==> src/rtl/pc_unit.sv <==
// pc_unit: program counter sequencer with BOOT/RUN/HALT control, redirect priority and fetch counter.
// Latency: pc updates one cycle after the controlling inputs; flush, pc_valid and halted are combinational from state.
// Backpressure: stall holds pc unless a redirect is present; halt_req parks the block until resume.
// Optional feature macro PC_WRAP_TRAP_EN: trap and halt instead of wrapping from pc=127.
module pc_unit #(
  parameter logic [6:0] RESET_PC = 7'd0,
  parameter int         CNT_W    = 16
) (
  input  logic             clk,
  input  logic             reset,
  input  logic             stall,
  input  logic             branch_taken,
  input  logic [6:0]       branch_target,
  input  logic             jump,
  input  logic [6:0]       jump_target,
  input  logic             halt_req,
  input  logic             resume,
  output logic [6:0]       pc,
  output logic             pc_valid,
  output logic             flush,
  output logic             halted,
  output logic             wrap_trap,
  output logic [CNT_W-1:0] fetch_count
);

  typedef enum logic [1:0] {
    BOOT = 2'd0,
    RUN  = 2'd1,
    HALT = 2'd2
  } state_t;

  state_t     state, state_nxt;
  logic [6:0] pc_nxt;
  logic       redirect;
  logic       cnt_inc;

  assign redirect = branch_taken | jump;

  // Status outputs decode directly from the state register.
  assign pc_valid = (state == RUN);
  assign halted   = (state == HALT);
  assign flush    = (state == RUN) & redirect;
  // A fetch advances whenever RUN is not held back; a redirect still counts under stall.
  assign cnt_inc  = (state == RUN) & (~stall | redirect);

`ifdef PC_WRAP_TRAP_EN
  logic trap_hit;
  logic trap_q;
`endif

  // Next-state and next-pc selection; branch beats jump beats stall beats increment.
  always_comb begin
    state_nxt = state;
    pc_nxt    = pc;
`ifdef PC_WRAP_TRAP_EN
    trap_hit  = 1'b0;
`endif
    case (state)
      BOOT: begin
        state_nxt = RUN;
      end
      RUN: begin
        if (branch_taken) begin
          pc_nxt = branch_target;
        end else if (jump) begin
          pc_nxt = jump_target;
        end else if (stall) begin
          pc_nxt = pc;
        end else begin
`ifdef PC_WRAP_TRAP_EN
          // Stop at the top of the address space rather than silently wrapping.
          if (pc == 7'd127) begin
            pc_nxt    = pc;
            state_nxt = HALT;
            trap_hit  = 1'b1;
          end else begin
            pc_nxt = pc + 7'd1;
          end
`else
          pc_nxt = pc + 7'd1;
`endif
        end
        if (halt_req) begin
          state_nxt = HALT;
        end
      end
      HALT: begin
        // resume wins over halt_req; pc is held either way.
        if (resume) begin
          state_nxt = RUN;
        end
      end
      default: begin
        state_nxt = BOOT;
      end
    endcase
  end

  // State and pc registers with asynchronous active-low reset.
  always_ff @(posedge clk or negedge reset) begin
    if (!reset) begin
      state <= BOOT;
      pc    <= RESET_PC;
    end else begin
      state <= state_nxt;
      pc    <= pc_nxt;
    end
  end

  // Saturating count of advancing fetches.
  always_ff @(posedge clk or negedge reset) begin
    if (!reset) begin
      fetch_count <= '0;
    end else if (cnt_inc && (fetch_count != {CNT_W{1'b1}})) begin
      fetch_count <= fetch_count + 1'b1;
    end
  end

`ifdef PC_WRAP_TRAP_EN
  // Sticky overflow flag; only reset clears it.
  always_ff @(posedge clk or negedge reset) begin
    if (!reset) begin
      trap_q <= 1'b0;
    end else if (trap_hit) begin
      trap_q <= 1'b1;
    end
  end
  assign wrap_trap = trap_q;
`else
  assign wrap_trap = 1'b0;
`endif

endmodule

==> config.mk <==
export PLATFORM = asap7
export DESIGN_NAME = pc_unit
export DESIGN_NICKNAME = d
export VERILOG_FILES = /design/src/rtl/pc_unit.sv
export SDC_FILE = /design/constraint.sdc
export NUM_CORES = 1
export LEC_CHECK = 0
export BUFFER_PORTS_ARGS = -buffer_cell BUFx2_ASAP7_75t_R
export CELL_PAD_IN_SITES_DETAIL_PLACEMENT = 1
export CELL_PAD_IN_SITES_GLOBAL_PLACEMENT = 2
export CORE_MARGIN = 1
export CORE_UTILIZATION = 31
export CORNER = BC
export CTS_BUF_LIST = BUFx2_ASAP7_75t_R BUFx4_ASAP7_75t_R BUFx8_ASAP7_75t_R
export CTS_CLUSTER_DIAMETER = 25
export DETAILED_ROUTE_END_ITERATION = 7
export PLACE_DENSITY_LB_ADDON = 0.08
export REMOVE_ABC_BUFFERS = 1
export SETUP_SLACK_MARGIN = 5.0
export SLEW_MARGIN = 20
export SYNTH_ARGS = -nofsm -noshare
export SYNTH_HDL_FRONTEND = slang
export SYNTH_SLANG_ARGS = --single-unit
==> constraint.sdc <==
# times in ps, capacitances in fF
create_clock -name clk -period 200 [get_ports clk]
set_clock_uncertainty 10 [all_clocks]
set_input_delay 30 -clock clk [delete_from_list [all_inputs] [get_ports clk]]
set_output_delay 30 -clock clk [all_outputs]
set_load 5 [all_outputs]
==> flow_metrics.env, run 1 <==
export IMPL_p_per_area_mw_per_mm2=35700
export IMPL_drv_slew=0
export IMPL_synth_avg_cell_area_um2=0.137
export IMPL_yosys_warnings=1
export IMPL_fin_nets=283
export IMPL_synth_most_common_cell="INVx1"
export IMPL_dr_pass1_iters=2
export IMPL_synth_common_cells="INVx1 (32), DFFASRHQNx1 (25), OA21x2 (14)"
export IMPL_grt_pass1_vias=1906
export IMPL_final_area_um2=31.4
export IMPL_slew_headroom_pct=73.7
export IMPL_status="finished clean"
export IMPL_setup_violations=0
export IMPL_ys_seq_area_share_pct=41.9
export IMPL_leakage_nw=15.2
export IMPL_wl_m4_um=42
export IMPL_worstPathCellList="BUFx3 > INVx2 > AND2x4 > OA21x2 > BUFx6f"
export IMPL_cts_root_buf="BUFx2"
export IMPL_fin_ws_ps=3.90
export IMPL_tightest_slew_ps=84.1
export IMPL_synth_area_um2=22.6
export IMPL_placement_io_buffers=46
export IMPL_pre_cts_ws_ps=12.4
export IMPL_r2r_slack_ps=9
export IMPL_cts_tree="built"
export IMPL_gp_congestion=0.528
export IMPL_netlist_area_leader_share_pct=41.9
export IMPL_grt_max_degree=26
export IMPL_end_kind="output pin"
export IMPL_clock_latency_ps=38
export IMPL_ir_drop_mv=6.32
export IMPL_start_util_pct=31.9
export IMPL_power_w=0.00112
export IMPL_grt_pass1_wl_um=867
export IMPL_maxCapViolCount=0
export IMPL_synth_distinct_cells=31
export IMPL_cp_start_kind="flip-flop"
export IMPL_first_iter_violations=41
export IMPL_timing_fmax_ghz=5.10
export IMPL_drc=0
export IMPL_synthCells=165
export IMPL_clk_path_buf_depth=2
export IMPL_reg2reg_depth=4
export IMPL_wl_m2_um=208
export IMPL_yosys_area_top_type="DFFASRHQNx1"
export IMPL_worstPathRequired_ps=160
export IMPL_cp_depth=5
export IMPL_final_cells=323
export IMPL_num_rows=31
export IMPL_ys_ff_latch=25
export IMPL_syn_to_final_growth_pct=38.7
export IMPL_slowest_stage="DFFASRHQNx1"
export IMPL_cp_num_buf_inv=3
export IMPL_cp_arrival_ps=156
export IMPL_routed_via_density=5.78
export IMPL_crit_fanout=2
export IMPL_wire_per_inst_um=1.63
export IMPL_route_m3_wl_um=254
export IMPL_ios=48
export IMPL_cts_buffers=3
export IMPL_clkTransAtPathRegs_ps=34
export IMPL_postSynth_asyncResetShare_pct=100
export IMPL_rsz0062_at_grt="yes"
export IMPL_min_path_type="in -> async"
export IMPL_die_w_um=10.5
export IMPL_track_usage_pct=6.01
export IMPL_vias=1866
export IMPL_place_inst=310
export IMPL_routed_wl_um=528
export IMPL_drive_above_1_share_pct=44.1
export IMPL_die_y_um=10.5
export IMPL_antenna_cells=0
export IMPL_final_core_util_pct=44.2
export IMPL_cts_sinks=25
export IMPL_critical_path_top_delay_family="flip-flops"
export IMPL_synth_area_leaders="DFFASRHQNx1 (42%), XNOR2x2 (6.4%), OA21x2 (6.3%)"
export IMPL_dieArea_um2=111
export IMPL_grt_ovfl_total=0
export IMPL_fill_cells=496
export IMPL_coreArea_um2=71.0
export IMPL_place_hpwl_um=413
export IMPL_min_period_ps=196
export IMPL_timing_hold_violations_final=0
export IMPL_criticalPathCategory="reg -> out"
export IMPL_synth_main_ff_cell="DFFASRHQNx1"
export IMPL_postPlaceCellArea_um2=30.0
export IMPL_critPathMaxStageDelay_ps=49
export IMPL_drtAntennaViolNets=0
export IMPL_ctsHtreeMaxLevel=1
export IMPL_period_share_pct=98.0
[path summary, 6_finish.rpt]
check                                      start              end
worst max-delay path                    state[0]            flush
worst min-delay path                       reset   fetch_count[8]
worst max register to register   fetch_count[14]   fetch_count[4]
worst min register to register   fetch_count[10]  fetch_count[10]
max in group asynchronous                  reset   fetch_count[2]
min in group clk                branch_target[0]            pc[0]
[layer usage]
metal | vias to the layer above | share of wire (%) | global-route usage [%]
M1 | 725 | - | -
M2 | 1022 | 39 | 12.7
M3 | 91 | 48 | 12.3
M4 | 28 | 8.0 | 2.48
M5 | 0 | 4.4 | 1.71
M6 | 0 | 0 | 0
M7 | - | 0 | 0
[state kept, by name (all words and copies together) (netlist names)]
name,count
pc,7
fetch_count,16
state,2
[logic make-up (layout without fill, tap and decap cells)]
group | count (synthesis) | after routing | synth area share, %
AOI/OAI and AO/OA | 43 | 43 | 22.4
xor gates and xnor gates | 10 | 10 | 7.15
buffers and inverters | 39 | 111 | 8.76
DFF | 25 | 25 | 41.9
other | 2 | 26 | 0.387
and+or+nand+nor | 46 | 46 | 19.4
[per-stage QoR]
stage          setup TNS [ps]  hold WS [ps]
4_1_cts                     0         0.204
6_report                    0          1.60
2_1_floorplan           -20.5          3.10
3_3_place_gp                0          35.2
5_1_grt                 -1.51         0.411
3_5_place_dp                0          35.5
[cell usage in the layout, fill, tap and decap left out, drive strengths merged]
| cell | Yosys | layout |
|---|---|---|
| INV | 32 | 33 |
| OR5 | 2 | 2 |
| AND2 | 3 | 3 |
| AND5 | 3 | 3 |
| NAND2 | 2 | 2 |
| OAI21 | 1 | 1 |
| OR2 | 3 | 3 |
| OA221 | 1 | 1 |
| AOI21 | 6 | 6 |
| OA211 | 1 | 1 |
| AND3 | 4 | 4 |
| AOI211 | 1 | 1 |
| OR4 | 5 | 5 |
| AO211 | 1 | 1 |
| XNOR2 | 10 | 10 |
| BUF | 7 | 78 |
| TIELO | 1 | 1 |
| TIEHI | 1 | 25 |
| OA21 | 14 | 14 |
| AO221 | 3 | 3 |
| OR3 | 7 | 7 |
| AO22 | 2 | 2 |
| OA22 | 1 | 1 |
| AND4 | 6 | 6 |
| NOR2 | 11 | 11 |
| AO21 | 9 | 9 |
| DFFASRHQN | 25 | 25 |
| AOI22 | 3 | 3 |
[power by group]
group          leakage, nW  switching (W)  internal (W)
logic                 12.2       0.000383      0.000331
registers             2.85      0.0000572      0.000263
clock network        0.196      0.0000609     0.0000241
total                 15.2       0.000501      0.000618
[timing repair]
action | 4_1_cts | 5_1_grt
resized for setup | 5 | 5
hold buffers | 4 | 0
setup buffers | 3 | 2
pin swaps | 0 | 1
endpoints found under the setup margin | 2 | 7
endpoints found under the hold margin | 28 | 0
[cell type report]
cell class / instances / area [µm²] / area share [%]
Sequential cell: 25 / 9.48 / 30.2
Tap cell: 62 / 1.81 / 5.76
Inverter: 32 / 1.41 / 4.51
Clock inverter: 1 / 0.0875 / 0.279
Clock buffer: 3 / 0.219 / 0.697
Tie cell: 26 / 1.14 / 3.62
Multi-Input combinational cell: 99 / 11.3 / 35.9
Timing Repair Buffer: 75 / 5.98 / 19.1
Note: power is estimated with default switching activity, not from simulation.
==> run 2, diff against run 1 <==
--- a/config.mk
+++ b/config.mk
@@ -8,10 +8,10 @@
 export BUFFER_PORTS_ARGS = -buffer_cell BUFx2_ASAP7_75t_R
 export CELL_PAD_IN_SITES_DETAIL_PLACEMENT = 1
 export CELL_PAD_IN_SITES_GLOBAL_PLACEMENT = 2
-export CORE_MARGIN = 1
+export CORE_MARGIN = 1.2
 export CORE_UTILIZATION = 31
 export CORNER = BC
-export CTS_BUF_LIST = BUFx2_ASAP7_75t_R BUFx4_ASAP7_75t_R BUFx8_ASAP7_75t_R
+export CTS_BUF_LIST = BUFx4_ASAP7_75t_R BUFx8_ASAP7_75t_R
 export CTS_CLUSTER_DIAMETER = 25
 export DETAILED_ROUTE_END_ITERATION = 7
 export PLACE_DENSITY_LB_ADDON = 0.08
==> run 2 against run 1 <==
  * Sequential share of layout area about the same
  * Register-to-register slack about the same
  * Utilization barely moved
  * Global-route usage fell by 0.52 points
  * Largest cell class unchanged
==> flow_metrics.env, run 2 (synthesis gave the netlist of run 1 again) <==
export IMPL_fill_cells=501
export IMPL_tightest_slew_ps=82.9
export IMPL_dieArea_um2=120
export IMPL_timing_hold_violations_final=0
export IMPL_final_area_um2=31.4
export IMPL_wire_per_inst_um=1.65
export IMPL_mostFrequentLayoutCell="BUFx2"
export IMPL_cp_arrival_ps=156
export IMPL_min_period_ps=196
export IMPL_slew_headroom_pct=74.1
export IMPL_regMostFlops="fetch_count"
export IMPL_r2r_start="state[1]"
export IMPL_antenna_cells=0
export IMPL_cp_num_buf_inv=3
export IMPL_clkTransAtPathRegs_ps=21
export IMPL_worstPathCellList="BUFx3 > INVx2 > AND2x4 > OA21x2 > BUFx6f"
export IMPL_ctsHtreeMaxLevel=1
export IMPL_multi_input_area_um2=11.2
export IMPL_min_path_type="in -> reg"
export IMPL_track_usage_pct=5.48
export IMPL_die_y_um=10.9
export IMPL_cp_depth=5
export IMPL_num_rows=31
export IMPL_worstPathRequired_ps=160
export IMPL_rsz0062_at_grt="yes"
export IMPL_grt_pass1_vias=1980
export IMPL_drive_above_1_share_pct=43.7
export IMPL_cts_sinks=25
export IMPL_postPlaceCellArea_um2=30.0
export IMPL_grt_max_degree=26
export IMPL_gp_congestion=0.551
export IMPL_drc=0
export IMPL_routed_via_density=5.79
export IMPL_clk_path_buf_depth=2
export IMPL_place_hpwl_um=423
export IMPL_coreArea_um2=71.0
export IMPL_clock_latency_ps=41
export IMPL_critical_path_top_delay_family="flip-flops"
export IMPL_r2r_end="fetch_count[14]"
export IMPL_fin_nets=283
export IMPL_m4_usage_pct=1.75
export IMPL_syn_to_final_growth_pct=38.6
export IMPL_start_util_pct=31.9
export IMPL_wl_m4_um=41
export IMPL_use_m2_pct=11.6
export IMPL_criticalPathCategory="reg -> out"
export IMPL_dr_pass1_iters=4
export IMPL_setup_violations=0
export IMPL_cts_tree="built"
export IMPL_crit_fanout=2
export IMPL_routed_wl_um=532
export IMPL_end_kind="output pin"
export IMPL_p_per_area_mw_per_mm2=36000
export IMPL_ios=48
export IMPL_whs_endpoint="pc[0]"
export IMPL_slowest_stage="DFFASRHQNx1"
export IMPL_gr_usage_m3_pct=11.1
export IMPL_drv_slew=0
export IMPL_r2r_slack_ps=8
export IMPL_first_iter_violations=35
export IMPL_maxCapViolCount=0
export IMPL_ff_latch_area_um2=9.48
export IMPL_drtAntennaViolNets=0
export IMPL_grt_ovfl_total=0
export IMPL_route_m3_wl_um=247
export IMPL_hp_start="branch_target[0]"
export IMPL_period_share_pct=98.0
export IMPL_cts_buffers=3
export IMPL_die_w_um=10.9
export IMPL_final_cell_mix="BUFx2 (49), INVx1 (31), DFFASRHQNx1 (25), TIEHIx1 (25), BUFx3 (24)"
export IMPL_wl_m2_um=209
export IMPL_final_core_util_pct=44.2
export IMPL_grt_busiest_layer="M2"
export IMPL_placement_io_buffers=46
export IMPL_vias=1870
export IMPL_leakage_nw=15.2
export IMPL_largestRegisters="fetch_count (16), pc (7), state (2)"
export IMPL_min_path_cells=3
export IMPL_largest_reg_flops=16
export IMPL_status="finished clean"
export IMPL_critPathMaxStageDelay_ps=46
export IMPL_grt_pass1_wl_um=870
export IMPL_cts_root_buf="BUFx4"
export IMPL_cp_start_kind="flip-flop"
export IMPL_ir_drop_mv=6.18
export IMPL_timing_fmax_ghz=5.10
export IMPL_reg2reg_depth=5
run 2: cell count changes in the layout (fill, tap and decap cells not counted):
cell / change
BUFx2: -2
BUFx3: -1
BUFx4: +3
INVx2: +1
NOR2x2: -1
NOR2x1: +1
INVx4: -1
run 2: repair_timing:
action,CTS,global route
endpoints found under the setup margin,2,3
hold buffers,4,1
resized for setup,5,4
endpoints found under the hold margin,28,1
pin swaps,0,0
setup buffers,3,1
run 2: worst max path at each step:
stage	from	endpoint	slack [ps]
after global placement	fetch_count[14]	fetch_count[4]	14
after detailed placement	fetch_count[14]	fetch_count[4]	12
after global routing	state[0]	flush	-2
after floorplan	state[1]	fetch_count[14]	-8
after CTS	state[0]	flush	4
final	state[0]	flush	4
run 2: area by class of cell:
cell class	instances	share of cell area (%)
sequential	25	30.2
multi-input combinational	99	35.7
tie	26	3.63
tap	62	5.76
clock buffer	3	0.976
inverter	32	4.51
clock inverter	1	0.186
timing repair buffer	75	19.0
run 2: per-stage QoR:
step | std cells | total power, W | worst slack, ps | hold WS (ps) | TNS [ps]
after global placement | 310 | 0.000989 | 13.9 | 35.2 | 0
after detailed placement | 310 | 0.000996 | 12.1 | 35.1 | 0
final | 323 | 0.00113 | 4.00 | 2.37 | 0
after floorplan | 182 | 0.000785 | -8.21 | 3.10 | -20.5
after global routing | 323 | 0.00118 | -1.59 | 1.23 | -1.59
after CTS | 321 | 0.00113 | 4.03 | 1.11 | 0
run 2: layer usage:
layer,vias to the layer above,part of all wire [%]
M1,725,-
M2,1020,39
M3,94,46
M4,31,7.7
M5,0,6.2
M6,0,0
M7,-,0
run 2: worst register-to-register path: stages (launching register included):
cell         delay [ps]
DFFASRHQNx1          53
INVx1                18
AOI211x1             17
BUFx3                23
AND5x1               36
XNOR2x2              23
run 2: report_power, final:
part,internal (W),switching (W),total [W]
registers,0.000263,0.0000577,0.000321
logic,0.000330,0.000381,0.000711
clock network,0.0000380,0.0000592,0.0000972
total,0.000631,0.000498,0.00113
==> run 3, diff against run 2 <==
--- a/config.mk
+++ b/config.mk
@@ -15,7 +15,6 @@
 export CTS_CLUSTER_DIAMETER = 25
 export DETAILED_ROUTE_END_ITERATION = 7
 export PLACE_DENSITY_LB_ADDON = 0.08
-export REMOVE_ABC_BUFFERS = 1
 export SETUP_SLACK_MARGIN = 5.0
 export SLEW_MARGIN = 20
 export SYNTH_ARGS = -nofsm -noshare
==> run 3 against run 2 <==
  * The run now ends with negative hold slack unresolved
  * Count of clock-buffer cells in the layout increased by 1
  * Sequential power about the same
  * Combinational power increased by 2%
  * Worst hold slack got worse by 3.0 ps
  * Total power increased by 2.3%
  * Critical path depth unchanged
  * Register-to-register slack improved by 4 ps
  * Utilization increased by 0.37 points
  * Die area unchanged
  * Cell count increased by 0.31%
  * Critical path type unchanged
  * Largest cell class unchanged
==> flow_metrics.env, run 3 (synthesis gave the netlist of run 1 again) <==
export IMPL_clkTransAtPathRegs_ps=21
export IMPL_ctsHtreeMaxLevel=1
export IMPL_routed_via_density=5.76
export IMPL_grt_pass1_wl_um=914
export IMPL_crit_start="state[0]"
export IMPL_fill_cells=497
export IMPL_largest_reg_flops=16
export IMPL_grt_pass1_vias=1921
export IMPL_cp_arrival_ps=156
export IMPL_final_cells=324
export IMPL_clk_path_buf_depth=2
export IMPL_p_per_area_mw_per_mm2=36600
export IMPL_status="finished, violations left"
export IMPL_drtAntennaViolNets=0
export IMPL_ios=48
export IMPL_end_kind="output pin"
export IMPL_min_path_type="in -> async"
export IMPL_cts_tree="built"
export IMPL_placement_io_buffers=46
export IMPL_whs_ps=-0.666
export IMPL_num_rows=31
export IMPL_r2r_end="fetch_count[4]"
export IMPL_start_util_pct=31.9
export IMPL_place_hpwl_um=446
export IMPL_setup_violations=0
export IMPL_slew_headroom_pct=73.2
export IMPL_criticalPathCategory="reg -> out"
export IMPL_dieArea_um2=120
export IMPL_regMostFlops="fetch_count"
export IMPL_cts_root_buf="BUFx4"
export IMPL_leakage_nw=15.5
export IMPL_crit_fanout=2
export IMPL_antenna_cells=0
export IMPL_r2r_slack_ps=12
export IMPL_timing_fmax_ghz=5.11
export IMPL_reg2reg_depth=4
export IMPL_dr_pass1_iters=3
export IMPL_cp_start_kind="flip-flop"
export IMPL_wire_per_inst_um=1.74
export IMPL_gp_congestion=0.516
export IMPL_r2r_start="fetch_count[14]"
export IMPL_drive_above_1_share_pct=44.3
export IMPL_tns_ps=0
export IMPL_track_usage_pct=5.84
export IMPL_die_y_um=10.9
export IMPL_die_w_um=10.9
export IMPL_cts_buffers=3
export IMPL_worstSetupEndpoint="flush"
export IMPL_mostFrequentLayoutCell="BUFx2"
export IMPL_largestRegisters="fetch_count (16), pc (7), state (2)"
export IMPL_cts_sinks=25
export IMPL_drc=0
export IMPL_drv_slew=0
export IMPL_ir_drop_mv=7.05
export IMPL_min_period_ps=196
export IMPL_coreArea_um2=71.0
export IMPL_fin_ws_ps=4.44
export IMPL_grt_ovfl_total=0
export IMPL_rsz0062_at_grt="yes"
export IMPL_final_cell_mix="BUFx2 (48), INVx1 (31), DFFASRHQNx1 (25), TIEHIx1 (25), BUFx3 (25)"
export IMPL_routed_wl_um=563
export IMPL_syn_to_final_growth_pct=39.8
export IMPL_tightest_slew_ps=85.7
export IMPL_worstPathRequired_ps=160
export IMPL_wl_m2_um=232
export IMPL_violations="negative hold slack"
export IMPL_first_iter_violations=58
export IMPL_clock_latency_ps=41
export IMPL_wl_m4_um=35
export IMPL_fin_nets=284
export IMPL_timing_hold_violations_final=1
export IMPL_grt_max_degree=26
export IMPL_place_inst=311
export IMPL_vias=1865
export IMPL_pre_cts_ws_ps=14.3
export IMPL_period_share_pct=97.8
export IMPL_maxCapViolCount=0
export IMPL_route_m3_wl_um=272
==> run 3: changes by cell type in the layout (fill, tap and decap cells not counted), sizes merged <==
cell	before	now
BUF	78	80
INV	33	32
==> run 3: report_power, final <==
part	internal [W]	leakage (nW)	switching, W	total [W]
Sequential	0.000263	2.85	0.0000589	0.000322
Combinational	0.000339	12.3	0.000387	0.000726
Clock	0.0000481	0.304	0.0000594	0.000108
==> run 3: worst min path at each step <==
stage | from | to | cells after the start
finish | reset | fetch_count[8] | 2
floorplan | reset | fetch_count[0] | 0
detailed placement | reset | fetch_count[8] | 1
global route | reset | fetch_count[8] | 2
CTS | reset | fetch_count[8] | 2
global placement | reset | fetch_count[8] | 1
==> run 3: worst max-delay path, cell delays in order, from the launching register on <==
cell	delay [ps]
DFFASRHQNx1	46
BUFx3	18
INVx2	6
AND2x4	14
OA21x2	17
BUFx6f	14
==> run 3: repair_timing <==
| action | in CTS | in global routing |
|---|---|---|
| hold endpoints to repair | 28 | 0 |
| setup endpoints to repair | 1 | 4 |
| hold buffers | 4 | 0 |
| setup buffers | 2 | 3 |
| gates resized for setup | 5 | 5 |
==> run 3: layout make-up <==
class	instances	area, µm²	area share (%)
timing repair buffer	76	6.12	19.4
tap	62	1.81	5.72
tie	26	1.14	3.60
sequential	25	9.48	30.0
inverter	32	1.41	4.47
clock buffer	4	0.408	1.29
multi-input combinational	99	11.3	35.6
==> run 3: metal layers <==
metal	share of wire, %	up-vias	global-route usage [%]
M1	-	727	-
M2	41	1040	12.9
M3	48	71	11.6
M4	6.2	27	2.15
M5	3.9	0	1.88
M6	0	0	0
M7	0	-	0
==> run 3: stage by stage <==
stage / instance area (µm²) / power [W] / utilization, %
finish: 31.6 / 0.00116 / 44.6
global route: 31.6 / 0.00120 / 44.6
CTS: 31.2 / 0.00114 / 43.9
detailed placement: 30.2 / 0.00100 / 42.5
global placement: 30.2 / 0.000996 / 42.5
floorplan: 23.7 / 0.000811 / -
